$ cat src/rtl/opb_register_ppc2user.sv
// OPB slave register bank, PPC-to-fabric direction.
// The processor writes a 32-bit control word (DATA). User logic sees it as
// user_data_out, with user_data_valid pulsing once for each accepted write.
// A read-only COUNT register tracks accepted DATA writes so software can
// confirm they landed.
//
// state | meaning
// IDLE  | waiting for a decoded select
// ACK   | Sl_xferAck high for one cycle; read data was latched and any write
//       | was committed on the edge that entered this state
// GAP   | one dead cycle while the master drops select
module opb_register_ppc2user #(
  parameter logic [31:0] C_BASEADDR   = 32'h01080200,
  parameter logic [31:0] C_HIGHADDR   = 32'h010802FF,
  parameter int          C_OPB_AWIDTH = 32,
  parameter int          C_OPB_DWIDTH = 32,
  parameter string       C_FAMILY     = "virtex5",
  parameter logic [31:0] C_INIT_VALUE = 32'h00000000
) (
  input  logic        OPB_Clk,
  input  logic        OPB_Rst,
  input  logic [0:31] OPB_ABus,
  input  logic [0:3]  OPB_BE,
  input  logic [0:31] OPB_DBus,
  input  logic        OPB_RNW,
  input  logic        OPB_select,
  input  logic        OPB_seqAddr,
  output logic [0:31] Sl_DBus,
  output logic        Sl_xferAck,
  output logic        Sl_errAck,
  output logic        Sl_retry,
  output logic        Sl_toutSup,
  output logic [31:0] user_data_out,
  output logic        user_data_valid
);

  typedef enum logic [1:0] {
    ST_IDLE = 2'd0,
    ST_ACK  = 2'd1,
    ST_GAP  = 2'd2
  } state_t;

  state_t      state_q, state_d;
  logic [31:0] sl_dbus_q, sl_dbus_d;
  logic        data_valid_q, data_valid_d;
  logic [31:0] user_data_q, user_data_d;
  logic [31:0] write_count_q, write_count_d;

  logic        hit;
  logic [31:0] addr_off;
  logic        is_data;
  logic        is_count;
  logic [31:0] wr_word;
  logic        unused_ok;

  // Address decode; the word offset is taken relative to the base so the
  // two low byte-address bits never matter.
  always_comb begin
    hit      = OPB_select && (OPB_ABus >= C_BASEADDR) && (OPB_ABus <= C_HIGHADDR);
    addr_off = OPB_ABus - C_BASEADDR;
    is_data  = (addr_off[31:2] == 30'd0);
    is_count = (addr_off[31:2] == 30'd1);
    // OPB bit 0 is the MSB, so a plain numeric copy puts DBus[0] at bit 31.
    wr_word  = OPB_DBus;
  end

  // Next-state logic; read data and write commit both happen on the edge
  // that enters ACK, so Sl_DBus is non-zero only during the ack cycle.
  always_comb begin
    state_d       = state_q;
    sl_dbus_d     = 32'h0;
    data_valid_d  = 1'b0;
    user_data_d   = user_data_q;
    write_count_d = write_count_q;
    case (state_q)
      ST_IDLE: begin
        if (hit) begin
          state_d = ST_ACK;
          if (OPB_RNW) begin
            if (is_data) begin
              sl_dbus_d = user_data_q;
            end else if (is_count) begin
              sl_dbus_d = write_count_q;
            end
          end else if (is_data && (OPB_BE != 4'b0000)) begin
            for (int i = 0; i < 4; i++) begin
              if (OPB_BE[i]) begin
                user_data_d[31-8*i -: 8] = wr_word[31-8*i -: 8];
              end
            end
            data_valid_d  = 1'b1;
            write_count_d = write_count_q + 32'd1;
          end
        end
      end
      ST_ACK:  state_d = ST_GAP;
      ST_GAP:  state_d = ST_IDLE;
      default: state_d = ST_IDLE;
    endcase
  end

  // State and register flops; reset takes effect without waiting for a clock.
  always_ff @(posedge OPB_Clk or posedge OPB_Rst) begin
    if (OPB_Rst) begin
      state_q       <= ST_IDLE;
      sl_dbus_q     <= 32'h0;
      data_valid_q  <= 1'b0;
      user_data_q   <= C_INIT_VALUE;
      write_count_q <= 32'h0;
    end else begin
      state_q       <= state_d;
      sl_dbus_q     <= sl_dbus_d;
      data_valid_q  <= data_valid_d;
      user_data_q   <= user_data_d;
      write_count_q <= write_count_d;
    end
  end

  assign Sl_DBus         = sl_dbus_q;
  assign Sl_xferAck      = (state_q == ST_ACK);
  assign Sl_errAck       = 1'b0;
  assign Sl_retry        = 1'b0;
  assign Sl_toutSup      = 1'b0;
  assign user_data_out   = user_data_q;
  assign user_data_valid = data_valid_q;

  // Burst hint, byte-offset bits and informational parameters are not used.
  assign unused_ok = &{1'b0, OPB_seqAddr, addr_off[1:0], (C_FAMILY == ""),
                       (C_OPB_AWIDTH != 32), (C_OPB_DWIDTH != 32)};

endmodule

$ cat config.mk
export PLATFORM = asap7
export DESIGN_NAME = opb_register_ppc2user
export DESIGN_NICKNAME = d
export VERILOG_FILES = /design/src/rtl/opb_register_ppc2user.sv
export SDC_FILE = /design/constraint.sdc
export NUM_CORES = 1
export LEC_CHECK = 0
export ABC_AREA = 1
export BUFFER_PORTS_ARGS = -buffer_cell BUFx2_ASAP7_75t_R
export CORE_MARGIN = 0.5
export CORE_UTILIZATION = 30
export CORNER = TC
export CTS_BUF_LIST = BUFx8_ASAP7_75t_R
export CTS_CLUSTER_SIZE = 40
export DETAILED_ROUTE_END_ITERATION = 8
export GPL_TIMING_DRIVEN = 0
export SYNTH_ARGS = -nofsm -noshare
export SYNTH_HDL_FRONTEND = slang
export SYNTH_SLANG_ARGS = --single-unit
$ cat constraint.sdc
# times in ps, capacitances in fF
create_clock -name OPB_Clk -period 370 [get_ports OPB_Clk]
set_input_delay 37 -clock OPB_Clk [delete_from_list [all_inputs] [get_ports OPB_Clk]]
set_output_delay 37 -clock OPB_Clk [all_outputs]
set_load 3 [all_outputs]
# Word level (Yosys, flattened, before mapping)

Cells that the tools add are included.

Output and inout bits: 69
Memories kept: 0
Bits in latches: 0
Memory bits (read-only): 0
Memory bits (writable): 0
Register bits after elaboration: 99
Input port bits: 73

$mul: 0
Muxes and demuxes: 11
Add/subtract/negate cells: 2
Shifts and indexed selects: 0
Bitwise gates (word level): 1
Reductions and logical operators: 11
Order comparisons: 2
Divide/modulo/power cells: 0
Equal/unequal tests: 3

Operator list:

| cell                                                                | count |
|---|---|
| 2-to-1 mux 32 bit                                                   | 5 |
| adder 32 x 1 -> 32 bit, second input constant                       | 1 |
| greater-or-equal comparator 32 x 25 -> 1 bit, second input constant | 1 |
| <= comparator 32 x 25 -> 1 bit, second input constant               | 1 |
| subtractor 32 x 25 -> 32 bit, second input constant                 | 1 |
| == test 30 x 1 -> 1 bit, second input constant                      | 1 |
| logical NOT 30 bit                                                  | 1 |
| AND reduction 5 bit                                                 | 4 |
| 2-to-1 mux 1 bit                                                    | 4 |
| case mux 2 bit (2 select lines)                                     | 1 |
| AND reduction 4 bit                                                 | 1 |
| nonzero test 4 bit                                                  | 1 |
| logical AND 1 bit                                                   | 3 |
| == test 2 x 1 -> 1 bit, second input constant                       | 1 |
| logical NOT 2 bit                                                   | 1 |
| 2-to-1 mux 2 bit                                                    | 1 |
| inequality test 2 bit, second input constant                        | 1 |
| NOT 1 bit                                                           | 1 |

# Logic depth before layout (Yosys ltp)

Gate-level depths: netlist of run 1.

Word-level depth: 7
Gate-level depth with buffers: 14
Gate-level depth less buffers: 13

# Worst setup path before layout of run 1

Ideal clock, no wire load.

Path kind: register to register
Start point: reg write_count_q[2]
End point: reg write_count_q[19]
Library setup time: 28.1 ps
Setup slack: 37.8 ps
Arrival: 304.1 ps
Clock period less this slack: 332.2 ps
Path buffers: 1
Cell stages (with the launch flop): 12
Required time: 341.9 ps
Cells stage by stage: DFFASRHQNx1 NOR2x1 AND3x2 INVx1 NOR2x1 AND2x2 NAND2x1 NOR2x1 AND3x1 BUFx2 NAND2x1 AOI22x1

Longest elaborated chain between the ends: 1

RTL lines:

| what                   | line | text |
|---|---|---|
| from (decl)            | 47   | `logic [31:0] write_count_q, write_count_d;` |
| from (signal assigned) | 115  | `write_count_q <= write_count_d;` |
| adder 32 x 1 -> 32 bit | 92   | `write_count_d = write_count_q + 32'd1;` |

Every way passes these cells.
A chain may end at the register's enable or synchronous reset.

# Worst setup path in the final report of run 1

Start point: reg write_count_q[2]
End point: reg write_count_q[28]

The elaborated chain is that of the path after synthesis.

==> results of run 1 <==
what timing repair did:
item | 4_1_cts | 5_1_grt
hold buffers | 1 | 0
setup buffers | 0 | 1
setup endpoints to repair | 0 | 1
endpoints found under the hold margin | 7 | 0
state kept, by name (all words and copies together), names as in the netlist:
register and flops:
Sl_DBus 32, state_q 2, user_data_valid 1, write_count_q 32
user_data_out 32
per-stage QoR:
step | setup TNS (ps) | cell area [sq um]
3_5_place_dp | 0 | 98.7
4_1_cts | 0 | 101
2_1_floorplan | 0 | 84.7
5_1_grt | 0 | 101
3_3_place_gp | -2890 | 97.9
6_report | 0 | 101
worst min-delay path by stage:
stage                                  from           endpoint
final                               OPB_Rst         Sl_DBus[6]
after global routing           OPB_DBus[25]   user_data_out[6]
after CTS                      OPB_DBus[25]   user_data_out[6]
after detailed placement  write_count_q[20]  write_count_q[20]
after global placement    write_count_q[19]  write_count_q[19]
after floorplan                     OPB_RNW         Sl_DBus[0]
worst max-delay path, cell delays in order (launching register included):
cell         delay (ps)
DFFASRHQNx1          69
NOR2x1               26
AND3x2               41
INVx1                13
NOR2x1               15
AND2x2               29
NAND2x1              19
NOR3x1               23
NAND3x2              25
INVx3                22
NAND2x1              15
XOR2x2               35
kinds of logic (layout without fill, tap and decap cells):
| kind of cell | Yosys count | in the layout | synth area share |
|---|---|---|---|
| buffers and inverters | 153 | 306 | 0.100 |
| other | 2 | 102 | 0.00109 |
| and+or+nand+nor | 228 | 228 | 0.287 |
| AOI/OAI and AO/OA | 89 | 89 | 0.118 |
| DFF | 99 | 99 | 0.467 |
| xor gates and xnor gates | 13 | 13 | 0.0261 |
layout make-up:
type / count / share of cell area
Tap cell: 120 / 0.0345
Timing Repair Buffer: 137 / 0.105
Multi-Input combinational cell: 330 / 0.342
Tie cell: 102 / 0.0440
Buffer: 24 / 0.0233
Inverter: 129 / 0.0565
Sequential cell: 99 / 0.370
Clock inverter: 6 / 0.00791
Clock buffer: 10 / 0.0173
cells in the final DEF, fill, tap and decap left out, drive strengths merged, types with 9 or more instances in the layout:
| master | n |
|---|---|
| DFFASRHQN | 99 |
| BUF | 171 |
| INV | 134 |
| XOR2 | 13 |
| NOR2 | 47 |
| TIEHI | 99 |
| AO21 | 33 |
| NAND3 | 11 |
| AND3 | 44 |
| NAND2 | 100 |
| AOI21 | 50 |
| AND2 | 9 |
power by group through the flow:
| stage | logic (W) | registers (W) | clock network (W) |
|---|---|---|---|
| finish | 0.0000463 | 0.000189 | 0.000222 |
| global route | 0.0000495 | 0.000189 | 0.000235 |
| CTS | 0.0000464 | 0.000189 | 0.000226 |
| detailed placement | 0.0000462 | 0.000195 | 0 |
| global placement | 0.0000433 | 0.000196 | 0 |
| floorplan | 0.0000262 | 0.000195 | 0 |
routing by layer:
metal	share of wire	track usage	routed length [microns]
M5	0.033	0.0205	53
M3	0.47	0.126	749
M6	0	0	0
M2	0.40	0.153	643
M4	0.091	0.0258	145
M7	0	0	0
==> key figures, run 1 <==
Status
  • Status: complete, no violations

Logic synthesis
  • Post-Syn Area: 80.3 sq um
  • Yosys cell types: 33
  • Most instantiated cells after synthesis: INVx1 (126), DFFASRHQNx1 (99), NAND2x1 (93)
  • Share of the synthesized area in the top cell type: 0.467
  • Async S/R FF share, synth: 1.00
  • Syn Area/Cell: 0.138 sq um
  • Synth warnings: 1
  • Register area share after synthesis: 0.467
  • Cell count after synthesis: 584
  • Top-count cell post-synth: INVx1
  • Ys flop type: DFFASRHQNx1
  • Post-synthesis register bit count: 99
  • Synth top area cells: DFFASRHQNx1 (47%), NAND2x1 (10%), AOI21x1 (7.3%)
  • Area leader, netlist: DFFASRHQNx1

Placed design
  • Detailed placement HPWL: 1230 microns
  • Pre-CTS setup slack: 17.1 ps
  • Cell Count Post-Placement: 939
  • Port bufs: 133
  • RePlAce Congestion: 0.541

STA
  • Max Fclk: 2.83 GHz
  • Setup violators final: 0
  • Final min period: 354 ps
  • Crit share post-route: 0.956
  • WHS: 8.17 ps
  • Setup ws final: 16.5 ps
  • Headroom to the max-slew limit: 0.668
  • Unrepaired setup endpoints after global routing: no
  • Hold Vio Cnt, Final: 0
  • Least-Margin Pin Slew: 106 ps
  • Slew Viols, Final: 0
  • Clock skew: 4.12 ps

Power and ir drop
  • Switching Share: 0.327
  • Pwr Total: 0.000457 W
  • Switching power: 0.000149 W
  • Share of total power in sequential cells: 0.414
  • Internal: 0.000308 W
  • Clock share of power: 0.485
  • Pwr dens: 4510 mW/mm^2
  • Peak VDD IR: 2.31 mV
  • Combinational share of power: 0.101
  • Lkg Pwr: 76.1 nW

Clock tree
  • Total CTS buffers: 9
  • Root buf cell: BUFx8
  • CTS HTree Levels: 3
  • CTS sink count: 99
  • Clk slew on worst S/H paths: 20 ps
  • CTS tree: built
  • Clock buffer depth: 2
  • CTS resizes: 0
  • Skew-Pair Late Insertion Delay: 56 ps

Drt
  • Via count: 5,536
  • TritonRoute pass-1 iters: 4
  • DR vias/cell: 5.78
  • Routed length per instance: 1.66 microns
  • Post-route DRC violation count: 0
  • Routed wire length: 1590 microns
  • Antenna viol nets, final: 0
  • Iteration-0 DRC Markers: 135

Floorplan
  • Starting Density: 0.304
  • Die height: 17.4 microns
  • Die X: 17.4 microns
  • I/O Pins: 142
  • Die ar.: 302 sq um
  • CORE AREA: 264 sq um
  • Row Count: 60

Cells and area
  • Layout Cells excl Fill: 957
  • Layout fillers: 1,398
  • FF/Latch Area: 37.5 sq um
  • Layout area overhead: 26.2%
  • ANT cells: 0
  • Final net count: 905
  • Final Util: 0.384
  • Share of cells above drive strength 1: 0.271
  • Multi-input logic area: 34.7 sq um

Setup path
  • Reg2Reg Depth: 11
  • Reg-to-Reg End: write_count_q[28]
  • Setup slack, reg-to-reg: 16 ps
  • Crit. Startpoint: write_count_q[2]
  • Arrival time of the worst setup path: 391 ps
  • R2r startpoint: write_count_q[2]
  • Worst Path Max Fanout: 7
  • Startpoint types: flip-flop
  • End of the critical path: write_count_q[28]
  • Critical Path End Type: flip-flop
  • CP Class: flip-flop to flip-flop
  • Critical Path RT: 407 ps

Global routing
  • First-pass GRT wire length: 2530 microns
  • Vias in the first global route: 5,210
  • GRT Total Usage: 0.0660
  • Largest net degree at the start of global routing: 45
  • Congestion Overflow GR: 0

Min path
  • Hold Path Class: input pin to asynchronous set/reset pin

Job
  • Maxcap violations: 0
No activity file was read; power rests on OpenSTA's default activity.
==> run 2: changes to the inputs <==
Settings changed: BUFFER_PORTS_ARGS -buffer_cell BUFx2_ASAP7_75t_R to not set, DONT_BUFFER_PORTS set to 1.
==> key figures, run 2 (synthesis results as in run 1) <==
Power and ir drop
  • Pwr dens: 4780 mW/mm^2
  • Lkg Pwr: 65.2 nW
  • Peak VDD IR: 2.16 mV
  • Pwr Total: 0.000450 W

Clock tree
  • Clock buffer depth: 2
  • CTS resizes: 0
  • Root buf cell: BUFx8
  • CTS tree: built
  • Clk slew on worst S/H paths: 23 ps
  • CTS HTree Levels: 3
  • Skew-Pair Late Insertion Delay: 60 ps
  • Total CTS buffers: 9
  • CTS sink count: 99

Global routing
  • Congestion Overflow GR: 0
  • GRT Total Usage: 0.0664
  • Vias in the first global route: 4,918
  • Largest net degree at the start of global routing: 45
  • First-pass GRT wire length: 2500 microns

Cells and area
  • Share of cells above drive strength 1: 0.175
  • Layout Cells excl Fill: 859
  • ANT cells: 0
  • Commonest cells after routing, fill and taps aside: INVx1 (125), DFFASRHQNx1 (99), TIEHIx1 (99)
  • Final net count: 807
  • Layout area overhead: 17.3%
  • Most common cell after layout, fill and taps aside: INVx1

Drt
  • DR vias/cell: 5.96
  • Routed wire length: 1580 microns
  • Routed length per instance: 1.84 microns
  • Post-route DRC violation count: 0
  • Antenna viol nets, final: 0
  • Iteration-0 DRC Markers: 89
  • Via count: 5,123
  • TritonRoute pass-1 iters: 3

Setup path
  • Startpoint types: flip-flop
  • Worst Path Max Fanout: 7
  • Crit. Startpoint: write_count_q[2]
  • Arrival time of the worst setup path: 397 ps
  • Critical Path RT: 409 ps
  • R2r startpoint: write_count_q[2]
  • Critical Path End Type: flip-flop
  • CP Class: flip-flop to flip-flop

Placed design
  • Detailed placement HPWL: 1200 microns
  • RePlAce Congestion: 0.541
  • Port bufs: 0
  • Cell Count Post-Placement: 806
  • Pre-CTS setup slack: 16.7 ps

Min path
  • Hold path startpoint: OPB_RNW
  • Hold Path Class: input pin to flip-flop

STA
  • Setup ws final: 12.0 ps
  • Crit share post-route: 0.967
  • Hold Vio Cnt, Final: 0
  • Headroom to the max-slew limit: 0.654
  • Final min period: 358 ps
  • Max Fclk: 2.79 GHz
  • WHS: 3.98 ps
  • Setup TNS: 0 ps
  • Setup violators final: 0
  • Slew Viols, Final: 0
  • Clock skew: 6.54 ps
  • Least-Margin Pin Slew: 111 ps

Floorplan
  • I/O Pins: 142
  • Starting Density: 0.304
  • Row Count: 60
  • Die ar.: 302 sq um
  • CORE AREA: 264 sq um
  • Die X: 17.4 microns
  • Die height: 17.4 microns

Status
  • Status: complete, no violations

Job
  • Maxcap violations: 0
-- run 2: changes by cell type in the layout (fill, tap and decap cells not counted), sizes merged --
cell / before / now
BUF: 171 / 72
INV: 134 / 135
-- run 2: cell type report --
type / instances / area, sq um
Clock buffer: 9 / 1.57
Tie cell: 102 / 4.46
Sequential cell: 99 / 37.5
Timing Repair Buffer: 39 / 3.48
Buffer: 24 / 2.36
Fill cell: 1341 / 170
Inverter: 129 / 5.73
Tap cell: 120 / 3.50
Clock inverter: 7 / 0.962
Multi-Input combinational cell: 330 / 34.7
-- run 2: worst max-delay path: stages (launching register included) --
cell	delay [ps]
DFFASRHQNx1	71
NOR2x1	27
AND3x2	29
INVx1	12
NOR2x1	14
AND2x2	28
NAND2x1	23
NOR3x1	24
NAND3x2	40
NOR3x1	29
XOR2x2	38
-- run 2: layer usage --
layer	up-vias	wire, microns	global-route usage
M1	1964	-	-
M2	2800	638	0.155
M3	275	729	0.125
M4	84	148	0.0257
M5	0	64	0.0227
M6	0	0	0
M7	-	0	0
-- run 2: repair_timing --
item,in CTS,in global routing
setup buffers,0,2
hold buffers,35,0
endpoints found under the hold margin,55,0
setup endpoints to repair,0,1
-- run 2: final timing paths --
check,end,slack [ps],depth (start not counted)
worst max-delay path,write_count_q[30],12,10
worst min-delay path,Sl_DBus[31],4,2
worst max register to register,write_count_q[30],12,10
worst min register to register,write_count_q[19],57,1
max in group asynchronous,Sl_DBus[18],287,5
min in group asynchronous,user_data_out[24],13,4
-- run 2: through the flow --
step / instance area (sq um) / utilization
after global placement: 88.2 / 0.334
after floorplan: 84.7 / -
after detailed placement: 89.0 / 0.337
after CTS: 94.1 / 0.356
final: 94.3 / 0.357
after global routing: 94.3 / 0.357
-- run 2: power breakdown --
part	total (W)	internal [W]	leakage, nW	switching (W)
Combinational	0.0000384	0.0000123	46.9	0.0000261
Sequential	0.000189	0.000189	15.2	0.000000000000100
Clock	0.000223	0.0000954	3.09	0.000128
Total	0.000450	0.000297	65.2	0.000154
